==> src/rtl/fb_pkg.sv <==
// fb_pkg: shared state encoding and frame geometry for the frame-buffer bank controller
package fb_pkg;
  typedef enum logic [1:0] {IDLE = 2'd0, ARMED = 2'd1, CAPTURE = 2'd2, PENDING = 2'd3} fb_state_t;
  localparam int WIDTH_IMAGE  = 640;
  localparam int HEIGHT_IMAGE = 480;
  localparam int NUM_PIXELS   = WIDTH_IMAGE * HEIGHT_IMAGE;
  localparam int ADDR_WIDTH   = 19;
  localparam int DATA_WIDTH   = 24;
  localparam int CNT_WIDTH    = 16;
endpackage

==> src/rtl/fb_bank_controller_if.sv <==
// fb_bank_controller_if: writer, display and RAM-side signals of the bank controller
interface fb_bank_controller_if #(
  parameter int ADDR_WIDTH = fb_pkg::ADDR_WIDTH,
  parameter int DATA_WIDTH = fb_pkg::DATA_WIDTH,
  parameter int CNT_WIDTH  = fb_pkg::CNT_WIDTH
);
  logic                  i_capture_en;
  logic                  i_frame_start;
  logic                  i_wr_enable;
  logic [ADDR_WIDTH-1:0] i_wr_address;
  logic [DATA_WIDTH-1:0] i_wr_data;
  logic                  i_disp_frame_end;
  logic                  o_ram_wr_enable;
  logic [ADDR_WIDTH:0]   o_ram_wr_address;
  logic [DATA_WIDTH-1:0] o_ram_wr_data;
  logic                  o_rd_bank;
  logic                  o_frame_done;
  logic [CNT_WIDTH-1:0]  o_frame_count;
  logic                  o_overrun;
  logic                  o_sync_error;
  logic [1:0]            o_state;
  modport slave (
    input  i_capture_en, i_frame_start, i_wr_enable, i_wr_address, i_wr_data, i_disp_frame_end,
    output o_ram_wr_enable, o_ram_wr_address, o_ram_wr_data, o_rd_bank, o_frame_done,
           o_frame_count, o_overrun, o_sync_error, o_state
  );
  modport master (
    output i_capture_en, i_frame_start, i_wr_enable, i_wr_address, i_wr_data, i_disp_frame_end,
    input  o_ram_wr_enable, o_ram_wr_address, o_ram_wr_data, o_rd_bank, o_frame_done,
           o_frame_count, o_overrun, o_sync_error, o_state
  );
endinterface

==> src/rtl/fb_write_stage.sv <==
// fb_write_stage: range-gated, one-cycle registered pixel write path tagged with the back-bank bit
module fb_write_stage #(
  parameter int ADDR_WIDTH = fb_pkg::ADDR_WIDTH,
  parameter int DATA_WIDTH = fb_pkg::DATA_WIDTH,
  parameter int NUM_PIXELS = fb_pkg::NUM_PIXELS
) (
  input  logic                  i_clk,
  input  logic                  i_reset,
  input  logic                  i_capture,
  input  logic                  i_wr_enable,
  input  logic [ADDR_WIDTH-1:0] i_wr_address,
  input  logic [DATA_WIDTH-1:0] i_wr_data,
  input  logic                  i_bank,
  output logic                  o_accept,
  output logic                  o_last,
  output logic                  o_ram_wr_enable,
  output logic [ADDR_WIDTH:0]   o_ram_wr_address,
  output logic [DATA_WIDTH-1:0] o_ram_wr_data
);
  localparam logic [ADDR_WIDTH-1:0] LAST = ADDR_WIDTH'(NUM_PIXELS - 1);
  assign o_accept = i_capture && i_wr_enable && (i_wr_address <= LAST);
  assign o_last   = o_accept && (i_wr_address == LAST);
  // address/data hold on rejected cycles so the RAM bus only moves on real writes
  always_ff @(posedge i_clk or posedge i_reset) begin
    if (i_reset) begin
      o_ram_wr_enable  <= 1'b0;
      o_ram_wr_address <= '0;
      o_ram_wr_data    <= '0;
    end else begin
      o_ram_wr_enable <= o_accept;
      if (o_accept) begin
        o_ram_wr_address <= {i_bank, i_wr_address};
        o_ram_wr_data    <= i_wr_data;
      end
    end
  end
endmodule

==> src/rtl/fb_bank_controller.sv <==
// fb_bank_controller: double-buffer sequencer swapping capture/display banks in vertical blanking
module fb_bank_controller #(
  parameter int ADDR_WIDTH = fb_pkg::ADDR_WIDTH,
  parameter int DATA_WIDTH = fb_pkg::DATA_WIDTH,
  parameter int NUM_PIXELS = fb_pkg::NUM_PIXELS,
  parameter int CNT_WIDTH  = fb_pkg::CNT_WIDTH
) (
  input  logic                 i_clk,
  input  logic                 i_reset,
  fb_bank_controller_if.slave  bus
);
  import fb_pkg::*;
  fb_state_t            r_state, w_next;
  logic                 r_rd_bank, r_frame_done, r_overrun, r_sync_error;
  logic [CNT_WIDTH-1:0] r_frame_count;
  logic                 w_accept, w_last, w_swap, w_overrun, w_sync_error;
  fb_write_stage #(.ADDR_WIDTH(ADDR_WIDTH), .DATA_WIDTH(DATA_WIDTH), .NUM_PIXELS(NUM_PIXELS)) u_wr (
    .i_clk            (i_clk),
    .i_reset          (i_reset),
    .i_capture        (r_state == CAPTURE),
    .i_wr_enable      (bus.i_wr_enable),
    .i_wr_address     (bus.i_wr_address),
    .i_wr_data        (bus.i_wr_data),
    .i_bank           (~r_rd_bank),
    .o_accept         (w_accept),
    .o_last           (w_last),
    .o_ram_wr_enable  (bus.o_ram_wr_enable),
    .o_ram_wr_address (bus.o_ram_wr_address),
    .o_ram_wr_data    (bus.o_ram_wr_data)
  );
  // a frame start in CAPTURE restarts the frame, so it overrides a coincident last write
  always_comb begin
    w_next       = r_state;
    w_swap       = 1'b0;
    w_overrun    = 1'b0;
    w_sync_error = 1'b0;
    case (r_state)
      IDLE:    w_next = bus.i_capture_en ? ARMED : IDLE;
      ARMED:   w_next = !bus.i_capture_en ? IDLE : bus.i_frame_start ? CAPTURE : ARMED;
      CAPTURE: begin
        w_sync_error = bus.i_frame_start;
        w_swap       = !bus.i_frame_start && w_last && bus.i_disp_frame_end;
        if (!bus.i_frame_start && w_last)
          w_next = !bus.i_disp_frame_end ? PENDING : bus.i_capture_en ? ARMED : IDLE;
      end
      PENDING: begin
        w_swap    = bus.i_disp_frame_end;
        w_overrun = bus.i_frame_start && !bus.i_disp_frame_end;
        if (bus.i_disp_frame_end)
          w_next = !bus.i_capture_en ? IDLE : bus.i_frame_start ? CAPTURE : ARMED;
      end
    endcase
  end
  always_ff @(posedge i_clk or posedge i_reset) begin
    if (i_reset) begin
      r_state       <= IDLE;
      r_rd_bank     <= 1'b0;
      r_frame_count <= '0;
      r_frame_done  <= 1'b0;
      r_overrun     <= 1'b0;
      r_sync_error  <= 1'b0;
    end else begin
      r_state       <= w_next;
      r_rd_bank     <= r_rd_bank ^ w_swap;
      r_frame_count <= r_frame_count + CNT_WIDTH'(w_swap);
      r_frame_done  <= w_swap;
      r_overrun     <= w_overrun;
      r_sync_error  <= w_sync_error;
    end
  end
  assign bus.o_rd_bank     = r_rd_bank;
  assign bus.o_frame_count = r_frame_count;
  assign bus.o_frame_done  = r_frame_done;
  assign bus.o_overrun     = r_overrun;
  assign bus.o_sync_error  = r_sync_error;
  assign bus.o_state       = r_state;
  // accept is consumed by the write stage; unused here beyond documenting intent
  logic w_unused;
  assign w_unused = w_accept;
endmodule

==> src/flat_wrapper.sv <==
// flat-port wrapper written by rule: the top's interface ports become plain ports
module fb_bank_controller_flat import fb_pkg::*;
#(
  parameter int ADDR_WIDTH = fb_pkg::ADDR_WIDTH,
  parameter int DATA_WIDTH = fb_pkg::DATA_WIDTH,
  parameter int NUM_PIXELS = fb_pkg::NUM_PIXELS,
  parameter int CNT_WIDTH  = fb_pkg::CNT_WIDTH
)
  (i_clk, i_reset, bus_i_capture_en, bus_i_frame_start, bus_i_wr_enable, bus_i_wr_address, bus_i_wr_data, bus_i_disp_frame_end, bus_o_ram_wr_enable, bus_o_ram_wr_address, bus_o_ram_wr_data, bus_o_rd_bank, bus_o_frame_done, bus_o_frame_count, bus_o_overrun, bus_o_sync_error, bus_o_state);
  fb_bank_controller_if #(.ADDR_WIDTH(ADDR_WIDTH), .DATA_WIDTH(DATA_WIDTH), .CNT_WIDTH(CNT_WIDTH)) bus_i ();
  input  logic i_clk;
  input  logic i_reset;
  input wire logic [$bits(bus_i.i_capture_en)-1:0] bus_i_capture_en;
  input wire logic [$bits(bus_i.i_frame_start)-1:0] bus_i_frame_start;
  input wire logic [$bits(bus_i.i_wr_enable)-1:0] bus_i_wr_enable;
  input wire logic [$bits(bus_i.i_wr_address)-1:0] bus_i_wr_address;
  input wire logic [$bits(bus_i.i_wr_data)-1:0] bus_i_wr_data;
  input wire logic [$bits(bus_i.i_disp_frame_end)-1:0] bus_i_disp_frame_end;
  output wire logic [$bits(bus_i.o_ram_wr_enable)-1:0] bus_o_ram_wr_enable;
  output wire logic [$bits(bus_i.o_ram_wr_address)-1:0] bus_o_ram_wr_address;
  output wire logic [$bits(bus_i.o_ram_wr_data)-1:0] bus_o_ram_wr_data;
  output wire logic [$bits(bus_i.o_rd_bank)-1:0] bus_o_rd_bank;
  output wire logic [$bits(bus_i.o_frame_done)-1:0] bus_o_frame_done;
  output wire logic [$bits(bus_i.o_frame_count)-1:0] bus_o_frame_count;
  output wire logic [$bits(bus_i.o_overrun)-1:0] bus_o_overrun;
  output wire logic [$bits(bus_i.o_sync_error)-1:0] bus_o_sync_error;
  output wire logic [$bits(bus_i.o_state)-1:0] bus_o_state;
  assign bus_i.i_capture_en = bus_i_capture_en;
  assign bus_i.i_frame_start = bus_i_frame_start;
  assign bus_i.i_wr_enable = bus_i_wr_enable;
  assign bus_i.i_wr_address = bus_i_wr_address;
  assign bus_i.i_wr_data = bus_i_wr_data;
  assign bus_i.i_disp_frame_end = bus_i_disp_frame_end;
  assign bus_o_ram_wr_enable = bus_i.o_ram_wr_enable;
  assign bus_o_ram_wr_address = bus_i.o_ram_wr_address;
  assign bus_o_ram_wr_data = bus_i.o_ram_wr_data;
  assign bus_o_rd_bank = bus_i.o_rd_bank;
  assign bus_o_frame_done = bus_i.o_frame_done;
  assign bus_o_frame_count = bus_i.o_frame_count;
  assign bus_o_overrun = bus_i.o_overrun;
  assign bus_o_sync_error = bus_i.o_sync_error;
  assign bus_o_state = bus_i.o_state;
  fb_bank_controller #(.ADDR_WIDTH(ADDR_WIDTH), .DATA_WIDTH(DATA_WIDTH), .NUM_PIXELS(NUM_PIXELS), .CNT_WIDTH(CNT_WIDTH)) u_core (.i_clk(i_clk), .i_reset(i_reset), .bus(bus_i));
endmodule
==> config.mk <==
export PLATFORM = asap7
export DESIGN_NAME = fb_bank_controller_flat
export DESIGN_NICKNAME = d
export VERILOG_FILES = /design/src/rtl/fb_pkg.sv /design/src/rtl/fb_bank_controller_if.sv /design/src/rtl/fb_write_stage.sv /design/src/rtl/fb_bank_controller.sv /design/src/flat_wrapper.sv
export SDC_FILE = /design/constraint.sdc
export NUM_CORES = 1
export LEC_CHECK = 0
export BUFFER_PORTS_ARGS = -buffer_cell BUFx2_ASAP7_75t_R
export CAP_MARGIN = 10
export CELL_PAD_IN_SITES_DETAIL_PLACEMENT = 1
export CELL_PAD_IN_SITES_GLOBAL_PLACEMENT = 2
export CORE_MARGIN = 2
export CORE_UTILIZATION = 33
export CORNER = BC
export CTS_CLUSTER_DIAMETER = 5
export DETAILED_ROUTE_END_ITERATION = 10
export HOLD_SLACK_MARGIN = 10.0
export PLACE_DENSITY = 0.78
export SLEW_MARGIN = 20
export SYNTH_ARGS = -nofsm -noshare
export SYNTH_HDL_FRONTEND = slang
export SYNTH_SLANG_ARGS = --single-unit
==> constraint.sdc <==
# times in ps, capacitances in fF
create_clock -name i_clk -period 270 [get_ports i_clk]
set_clock_uncertainty 10 [all_clocks]
set_input_delay 13.5 -clock i_clk [delete_from_list [all_inputs] [get_ports i_clk]]
set_output_delay 13.5 -clock i_clk [all_outputs]
set_load 1 [all_outputs]
# Yosys cells after proc, flatten, opt, wreduce, memory -nomap -nowiden
# Index checks and enable logic that the tools add are counted.
[totals]
ff_bits = 67
output_inout_bits = 67
word_cells = 39
[op_classes]
add_sub_neg = 1
magnitude_cmp = 1
eq_ne = 6
muxes = 10
n_bitwise = 2
reduce_logical = 10
[ops]
columns = ["op", "n"]
rows = [
  ["19-bit == test, second input constant", 1],
  ["19-bit <= comparator, second input constant", 1],
  ["16-bit by 1-bit adder with 16-bit output", 1],
  ["2-bit two-way mux", 5],
  ["2-bit one-hot mux with 4 select lines", 1],
  ["1-bit logical AND", 6],
  ["2-bit == test, second input constant", 2],
  ["1-bit two-way mux", 3],
  ["2-bit by 1-bit == test with 1-bit output, second input constant", 1],
  ["1-bit zero test", 2],
  ["2-bit zero test", 1],
  ["2-bit by 1-bit != test with 1-bit output, second input constant", 1],
  ["2-bit != test, second input constant", 1],
  ["1-bit one-hot mux with 2 select lines", 1],
  ["2-bit AND reduction", 1],
  ["1-bit NOT", 1],
  ["1-bit bitwise XOR", 1],
]

# Logic depth before layout (Yosys ltp)
# Gate-level depths: netlist of run 1.
[depth]
word_depth = 8
depth_mapped = 7
ltp_nobuf = 5

# Hierarchy
# A second synthesis of run 1 with hierarchy kept.
[unflattened]
cells_unflattened = 306
hier_area_um2 = 45.111
[by_module_without_submodules]
columns = ["module", "n_inst", "cells_per_inst", "area_per_inst_um2", "seq_area_each_um2"]
rows = [
  ["fb_write_stage", 1, 203, 29.058, 17.059],
  ["fb_bank_controller", 1, 103, 16.053, 8.340],
]

# Worst setup path before layout of run 1
# No wires, ideal clock.
[synth_path]
path_type = "register -> register"
start = "reg u_core.r_state[1], in the netlist u_core.bus.o_state[1]"
end = "reg u_core.r_frame_count[9], in the netlist u_core.bus.o_frame_count[9]"
setup_time_ps = 15.5
arrival_ps = 177.3
required_ps = 244.5
path_slack_ps = 67.2
path_stages_with_launch = 6
period_less_slack_ps = 202.8
cell_sequence = "DFFASRHQNx1 -> INVx3 -> AND5x1 -> AO31x2 -> AND5x1 -> XNOR2x1"
[synth_between]
elab_chain_len = 8
word_cells_on_any_way = 9
cone_classes = "add/sub: 1; eq/ne: 2; mux: 1; reduce/logical: 5"
[synth_lines]
columns = ["item", "line", "source"]
rows = [
  ["from (decl)", "fb_bank_controller.sv:13", "fb_state_t r_state, w_next;"],
  ["from (signal assigned)", "fb_bank_controller.sv:63", "r_state <= w_next;"],
  ["2-bit == test", "fb_bank_controller.sv:20, fb_bank_controller.sv:37", ""],
  ["1-bit logical AND (2 in series)", "fb_write_stage.sv:21", "assign o_accept = i_capture && i_wr_enable && (i_wr_address <= LAST);"],
  ["1-bit logical AND", "fb_write_stage.sv:22", "assign o_last = o_accept && (i_wr_address == LAST);"],
  ["1-bit logical AND (2 in series)", "fb_bank_controller.sv:42", "w_swap = !bus.i_frame_start && w_last && bus.i_disp_frame_end;"],
  ["1-bit one-hot mux with 2 select lines *", "fb_bank_controller.sv:37", "case (r_state)"],
  ["16-bit by 1-bit adder with 16-bit output *", "fb_bank_controller.sv:65", "r_frame_count <= r_frame_count + CNT_WIDTH'(w_swap);"],
  ["to (signal assigned)", "fb_bank_controller.sv:65", ""],
  ["to (decl)", "fb_bank_controller.sv:15", "logic [CNT_WIDTH-1:0] r_frame_count;"],
]
# Mark *: on every way between the ends. The rest lies on a longest branch, timed or not.
# A chain may end at the register's enable or synchronous reset.

# Final worst setup path of run 1
[layout_path]
start = "reg u_core.r_state[0], in the netlist u_core.bus.o_state[0]"
end = "reg u_core.u_wr.o_ram_wr_address[9]"
[layout_between]
elab_chain_len = 3
[layout_lines]
columns = ["item", "line", "source"]
rows = [
  ["2-bit == test", "fb_bank_controller.sv:20", ".i_capture (r_state == CAPTURE),"],
  ["1-bit logical AND (2 in series)", "fb_write_stage.sv:21", ""],
  ["to (signal assigned)", "fb_write_stage.sv:32", "o_ram_wr_address <= {i_bank, i_wr_address};"],
  ["to (decl)", "fb_write_stage.sv:17", "output logic [ADDR_WIDTH:0] o_ram_wr_address,"],
]
# Every way passes these cells.

==> out/metrics.cfg, run 1 <==
[outcome]
status = completed

[detailed_routing]
wl_m4_um = 136
via_per_inst = 5.46
post_drt_wl_per_cell_um = 1.84
drcViolationCount = 0
top_layer = M5
routedLengthm2_um = 522
routed_wl_um = 1380
first_pass_iters = 3
dr_total_vias = 4098
ant_nets = 0
wl_m3_um = 644
drt_iter0_drc = 93

[power]
power_switching_mw = 0.644
vdd_drop_max_mv = 7.85
power_frac_comb_pct = 45.9
p_int_mw = 1.37
switching_share_pct = 31.9
p_per_area_nw_per_um2 = 27400
p_clk_share_pct = 15.5
power_leakage_nw = 40.6
seqPwrFrac_pct = 38.6

[yosys]
yosys_most_used_dff = DFFASRHQNx1
yosysMostFrequentCell = INVx1
ys_warn_count = 1
synthTopCellsByCount = INVx1 (71), DFFASRHQNx1 (67), OA21x2 (50)
yosysTopAreaCellShare_pct = 54.9
synth_seq_cells = 67
ys_seq_area_share_pct = 54.9
synthCells = 311
avgSynthCellArea_um2 = 0.149
async_flop_share_pct = 100
synth_area_leaders = DFFASRHQNx1 (55%), OA21x2 (11%), INVx1 (6.7%), OR2x2 (5.1%), XNOR2x2 (3.8%)
synth.cell_area_um2 = 46.3
synthDistinctLibCells = 27
synth_top_area_cell = DFFASRHQNx1

[critical_path]
cp-end-kind = flop
crit_type = flop to flop
cp.arrival_ps = 257
path_max_fanout = 12
start_kind = flop
reg2reg_depth = 7
critical_path_required_ps = 293

[final_layout]
syn_to_final_growth_pct = 58.9
n_antenna_cell = 0
nFillCells = 1084
layout-drive-gt1-share_pct = 59.8
layout.nets = 709

[clock_tree]
clkSlewWorstSetupHoldPaths_ps = 16
insertion_delay_ps = 46
cts_resized = 0
ctsHoldBuffers = 119
clock_sinks = 67
htreeDepth = 3
clockBufferDepth = 2
cts_tree = done
cts_setup_buffers = 0
numCtsBuffers = 9
cts_root_buffer = BUFx4

[timing]
setup_viol = 0
hold_ws_ps = 11.7
worst_slew_pin_slew_ps = 84.5
min_period_ps = 234
fin_tns_setup_ps = 0
timing.final.crit_share_pct = 86.5
maxSlewHeadroom_pct = 73.6
rsz0062_at_grt = false
max_freq_mhz = 4280
hold_violations = 0
finalMaxSlewViolations = 0
finalWorstSetupSlack_ps = 36.3

[floorplan]
dieArea_um2 = 251
die_x_um = 15.8
std_cell_rows = 43
core_area_um2 = 137
io_pins = 116
die_h_um = 15.8
initial_core_util_pct = 33.9

[global_routing]
grt_max_degree = 35
grt_pass1_wl_um = 2000
grt_usage_pct = 6.31
grt_pass1_vias = 3937
grt.overflow.total = 0

[place]
pre_cts_ws_ps = 50.6
place_congestion = 0.533
dpl.hpwl_um = 914
io_buffers = 115

[flow_run]
cap_viol_max_count = 0

[hold_path]
whs_path_depth = 5
min_path_type = input pin to flop

worst max-delay path, cell delays in order (launching register included):
cell and delay (ps):
DFFASRHQNx1 53, INVx3 14, OR3x1 24, AO21x1 40, BUFx3 33, NAND2x1 12
OA21x2 17, BUFx2 13
flip-flops by register name (all words and copies together), names as in the netlist:
name / cells
u_core.bus.o_sync_error: 1
u_core.bus.o_state: 2
u_core.bus.o_overrun: 1
u_core.u_wr.o_ram_wr_data: 24
u_core.bus.o_frame_done: 1
u_core.u_wr.o_ram_wr_address: 20
u_core.bus.o_frame_count: 16
u_core.bus.o_rd_bank: 1
u_core.u_wr.o_ram_wr_enable: 1
per-layer routing:
layer,global-route usage (%),vias to the layer above
M7,0,-
M2,13.3,2237
M5,2.69,0
M3,12.2,215
M1,-,1581
M6,0,0
M4,2.86,65
cells by family after synthesis:
logic type / synth area share, %
xor gates and xnor gates: 5.70
buffers and inverters: 9.17
DFF: 54.9
other: 0.0945
AOI/OAI and AO/OA: 13.1
and+or+nand+nor: 17.1
worst paths after layout:
check	from	end	slack, ps
worst max-delay path	u_core.bus.o_state[0]	u_core.u_wr.o_ram_wr_address[9]	36
worst min-delay path	bus_i_wr_address[14]	u_core.u_wr.o_ram_wr_address[14]	12
worst max register to register	u_core.bus.o_state[0]	u_core.u_wr.o_ram_wr_address[9]	36
worst min register to register	u_core.bus.o_frame_count[8]	u_core.bus.o_frame_count[8]	32
max in group asynchronous	i_reset	u_core.u_wr.o_ram_wr_data[9]	163
min in group asynchronous	i_reset	u_core.u_wr.o_ram_wr_address[4]	25
power groups by stage:
stage | sequential (mW) | combinational [mW] | clock [mW]
6_report | 0.779 | 0.925 | 0.312
5_1_grt | 0.791 | 0.979 | 0.329
3_3_place_gp | 0.788 | 0.815 | 0
3_5_place_dp | 0.790 | 0.820 | 0
4_1_cts | 0.780 | 0.914 | 0.317
2_1_floorplan | 0.778 | 0.546 | 0
through the flow:
stage	utilization (%)	std cells	cell area [um^2]	total power, mW
floorplan	-	377	49.2	1.32
global placement	43.7	573	59.7	1.60
detailed placement	43.7	573	59.7	1.61
CTS	51.5	707	70.4	2.01
global route	53.8	750	73.5	2.10
finish	53.8	750	73.5	2.02
cell type report:
| type | count | area [um^2] | area share [%] |
|---|---|---|---|
| Tie cell | 67 | 2.93 | 3.98 |
| Timing Repair Buffer | 283 | 20.8 | 28.3 |
| Tap cell | 86 | 2.51 | 3.41 |
| Inverter | 74 | 3.34 | 4.54 |
| Multi-Input combinational cell | 158 | 16.6 | 22.6 |
| Sequential cell | 67 | 25.4 | 34.5 |
| Clock buffer | 15 | 1.98 | 2.70 |
placed cells by master (no fill, tap or decap), drive strengths merged, types with 3 or more instances in the layout:
cell type / netlist / layout
BUF: 11 / 298
INV: 74 / 74
DFFASRHQN: 67 / 67
TIEHI: 1 / 67
OA21: 50 / 50
OR2: 27 / 27
NAND2: 19 / 19
XNOR2: 16 / 16
AND3: 10 / 10
NOR2: 9 / 9
AND4: 7 / 7
OR4: 4 / 4
AND5: 4 / 4
AO21: 3 / 3
Power figures use the tool's default switching activity.
==> run 2: changes to the inputs <==
CORE_ASPECT_RATIO = 0.75   (was default)
PLACE_DENSITY = 0.88   (was 0.78)
==> run 2 against run 1 <==
  * Clock power hardly changed
  * Setup slack got worse by 5.5 ps
  * Flip-flop and latch count unchanged
  * Critical path depth is the same
  * Maximum frequency shrank 2.3%
  * Combinational power barely moved
  * Hold slack got worse by 3.5 ps
  * Global-route usage increased by 0.38 points
  * Critical path type unchanged
  * Largest power group unchanged
  * Highest routed layer unchanged
==> out/metrics.cfg, run 2 (same netlist as run 1, synthesis figures left out) <==
[detailed_routing]
ant_nets = 0
drt_iter0_drc = 79
routed_wl_um = 1430
drcViolationCount = 0
dr_total_vias = 4126
post_drt_wl_per_cell_um = 1.95
via_per_inst = 5.62
first_pass_iters = 4

[final_layout]
layout-drive-gt1-share_pct = 59.5
largest_register = u_core.u_wr.o_ram_wr_data
n_antenna_cell = 0
largest_reg_flops = 24
fin_cells = 734
layout_common_cells = BUFx2 (277), INVx1 (70), DFFASRHQNx1 (67), TIEHIx1 (67), OA21x2 (50)
mostFrequentLayoutCell = BUFx2
final_util_pct = 53.6
syn_to_final_growth_pct = 57.5
layout.nets = 705

[clock_tree]
cts_setup_buffers = 0
insertion_delay_ps = 47
numCtsBuffers = 9
cts_resized = 0
clockBufferDepth = 2
clkSlewWorstSetupHoldPaths_ps = 15
clock_sinks = 67
htreeDepth = 3
cts_root_buffer = BUFx4
cts_tree = done
ctsHoldBuffers = 116

[timing]
setup_viol = 0
hold_violations = 0
finalMaxSlewViolations = 0
fin_tns_setup_ps = 0
min_period_ps = 239
max_freq_mhz = 4180
rsz0062_at_grt = false
maxSlewHeadroom_pct = 62.8
worst_slew_pin_slew_ps = 119
timing.final.crit_share_pct = 88.6
hold_ws_ps = 8.25

[power]
p_per_area_nw_per_um2 = 27700
vdd_drop_max_mv = 6.98
power.total_mw = 2.02
power_leakage_nw = 40.3

[global_routing]
grt_max_degree = 35
grt_pass1_vias = 3912
grt_usage_pct = 6.69
grt.overflow.total = 0
grt_pass1_wl_um = 2160

[place]
io_buffers = 115
dpl.hpwl_um = 938
place_congestion = 0.545
dp_cells = 558

[floorplan]
core_area_um2 = 136
die_x_um = 17.7
initial_core_util_pct = 34.1
std_cell_rows = 37
die_h_um = 14.3
io_pins = 116
dieArea_um2 = 252

[critical_path]
path_max_fanout = 27
start_kind = flop
max_stage_delay_ps = 54
crit_family = buffers and inverters
cp-end-kind = flop
crit_buf_inv = 3
cp.arrival_ps = 262
crit_type = flop to flop
cpMaxStageDelayCell = DFFASRHQNx1
critical_path_required_ps = 293
worstPathCellList = INVx3 > OR3x1 > AO21x1 > BUFx3 > OR2x2 > BUFx2 > OA21x2

[outcome]
status = completed

[flow_run]
cap_viol_max_count = 0

[hold_path]
min_path_type = input pin to async pin

==> run 2: changes by cell type in the layout (fill, tap and decap cells not counted) <==
cell,previous run,this run
BUFx3,5,1
BUFx2,278,277
BUFx6f,1,2
==> run 2: tightest hold or removal path: cells and delay by family <==
kind                   cells  cell delay (ps)
buffers and inverters      6               72
==> run 2: where the power goes <==
| part | switching (mW) | total [mW] | internal (mW) |
|---|---|---|---|
| sequential | 0.128 | 0.781 | 0.653 |
| combinational | 0.394 | 0.928 | 0.535 |
| clock | 0.127 | 0.310 | 0.183 |
| total | 0.649 | 2.02 | 1.37 |
==> run 2: path summary, 6_finish.rpt <==
path / to / cells past startpoint / slack, ps / startpoint
setup / recovery: u_core.u_wr.o_ram_wr_data[20] / 7 / 31 / u_core.bus.o_state[0]
hold reg to reg: u_core.bus.o_rd_bank / 1 / 32 / u_core.bus.o_rd_bank
max in group asynchronous: u_core.u_wr.o_ram_wr_data[19] / 6 / 190 / i_reset
setup reg to reg: u_core.u_wr.o_ram_wr_data[20] / 7 / 31 / u_core.bus.o_state[0]
hold / removal: u_core.u_wr.o_ram_wr_address[12] / 6 / 8 / i_reset
min in group i_clk: u_core.bus.o_frame_done / 4 / 13 / bus_i_disp_frame_end
==> run 2: metrics by stage <==
stage / worst slack, ps / instance area (um^2)
6_report: 30.8 / 72.9
5_1_grt: 19.7 / 72.9
4_1_cts: 32.8 / 69.6
3_5_place_dp: 46.7 / 59.2
3_3_place_gp: 50.8 / 59.2
2_1_floorplan: 67.2 / 49.2
==> run 2: metal layers <==
| metal | GRT usage [%] | vias up | wire length, um | share of wire, % |
|---|---|---|---|---|
| M1 | - | 1573 | - | - |
| M2 | 14.0 | 2244 | 537 | 38 |
| M3 | 13.0 | 252 | 685 | 48 |
| M4 | 4.00 | 57 | 158 | 11 |
| M5 | 1.78 | 0 | 50 | 3.5 |
| M6 | 0 | 0 | 0 | 0 |
| M7 | 0 | - | 0 | 0 |
==> run 2: layout make-up <==
type                            count  area, um^2
Timing Repair Buffer              279        20.5
Sequential cell                    67        25.4
Multi-Input combinational cell    158        16.6
Fill cell                        1026        63.0
Clock buffer                       15        1.98
Tie cell                           67        2.93
Tap cell                           74        2.16
Inverter                           74        3.34
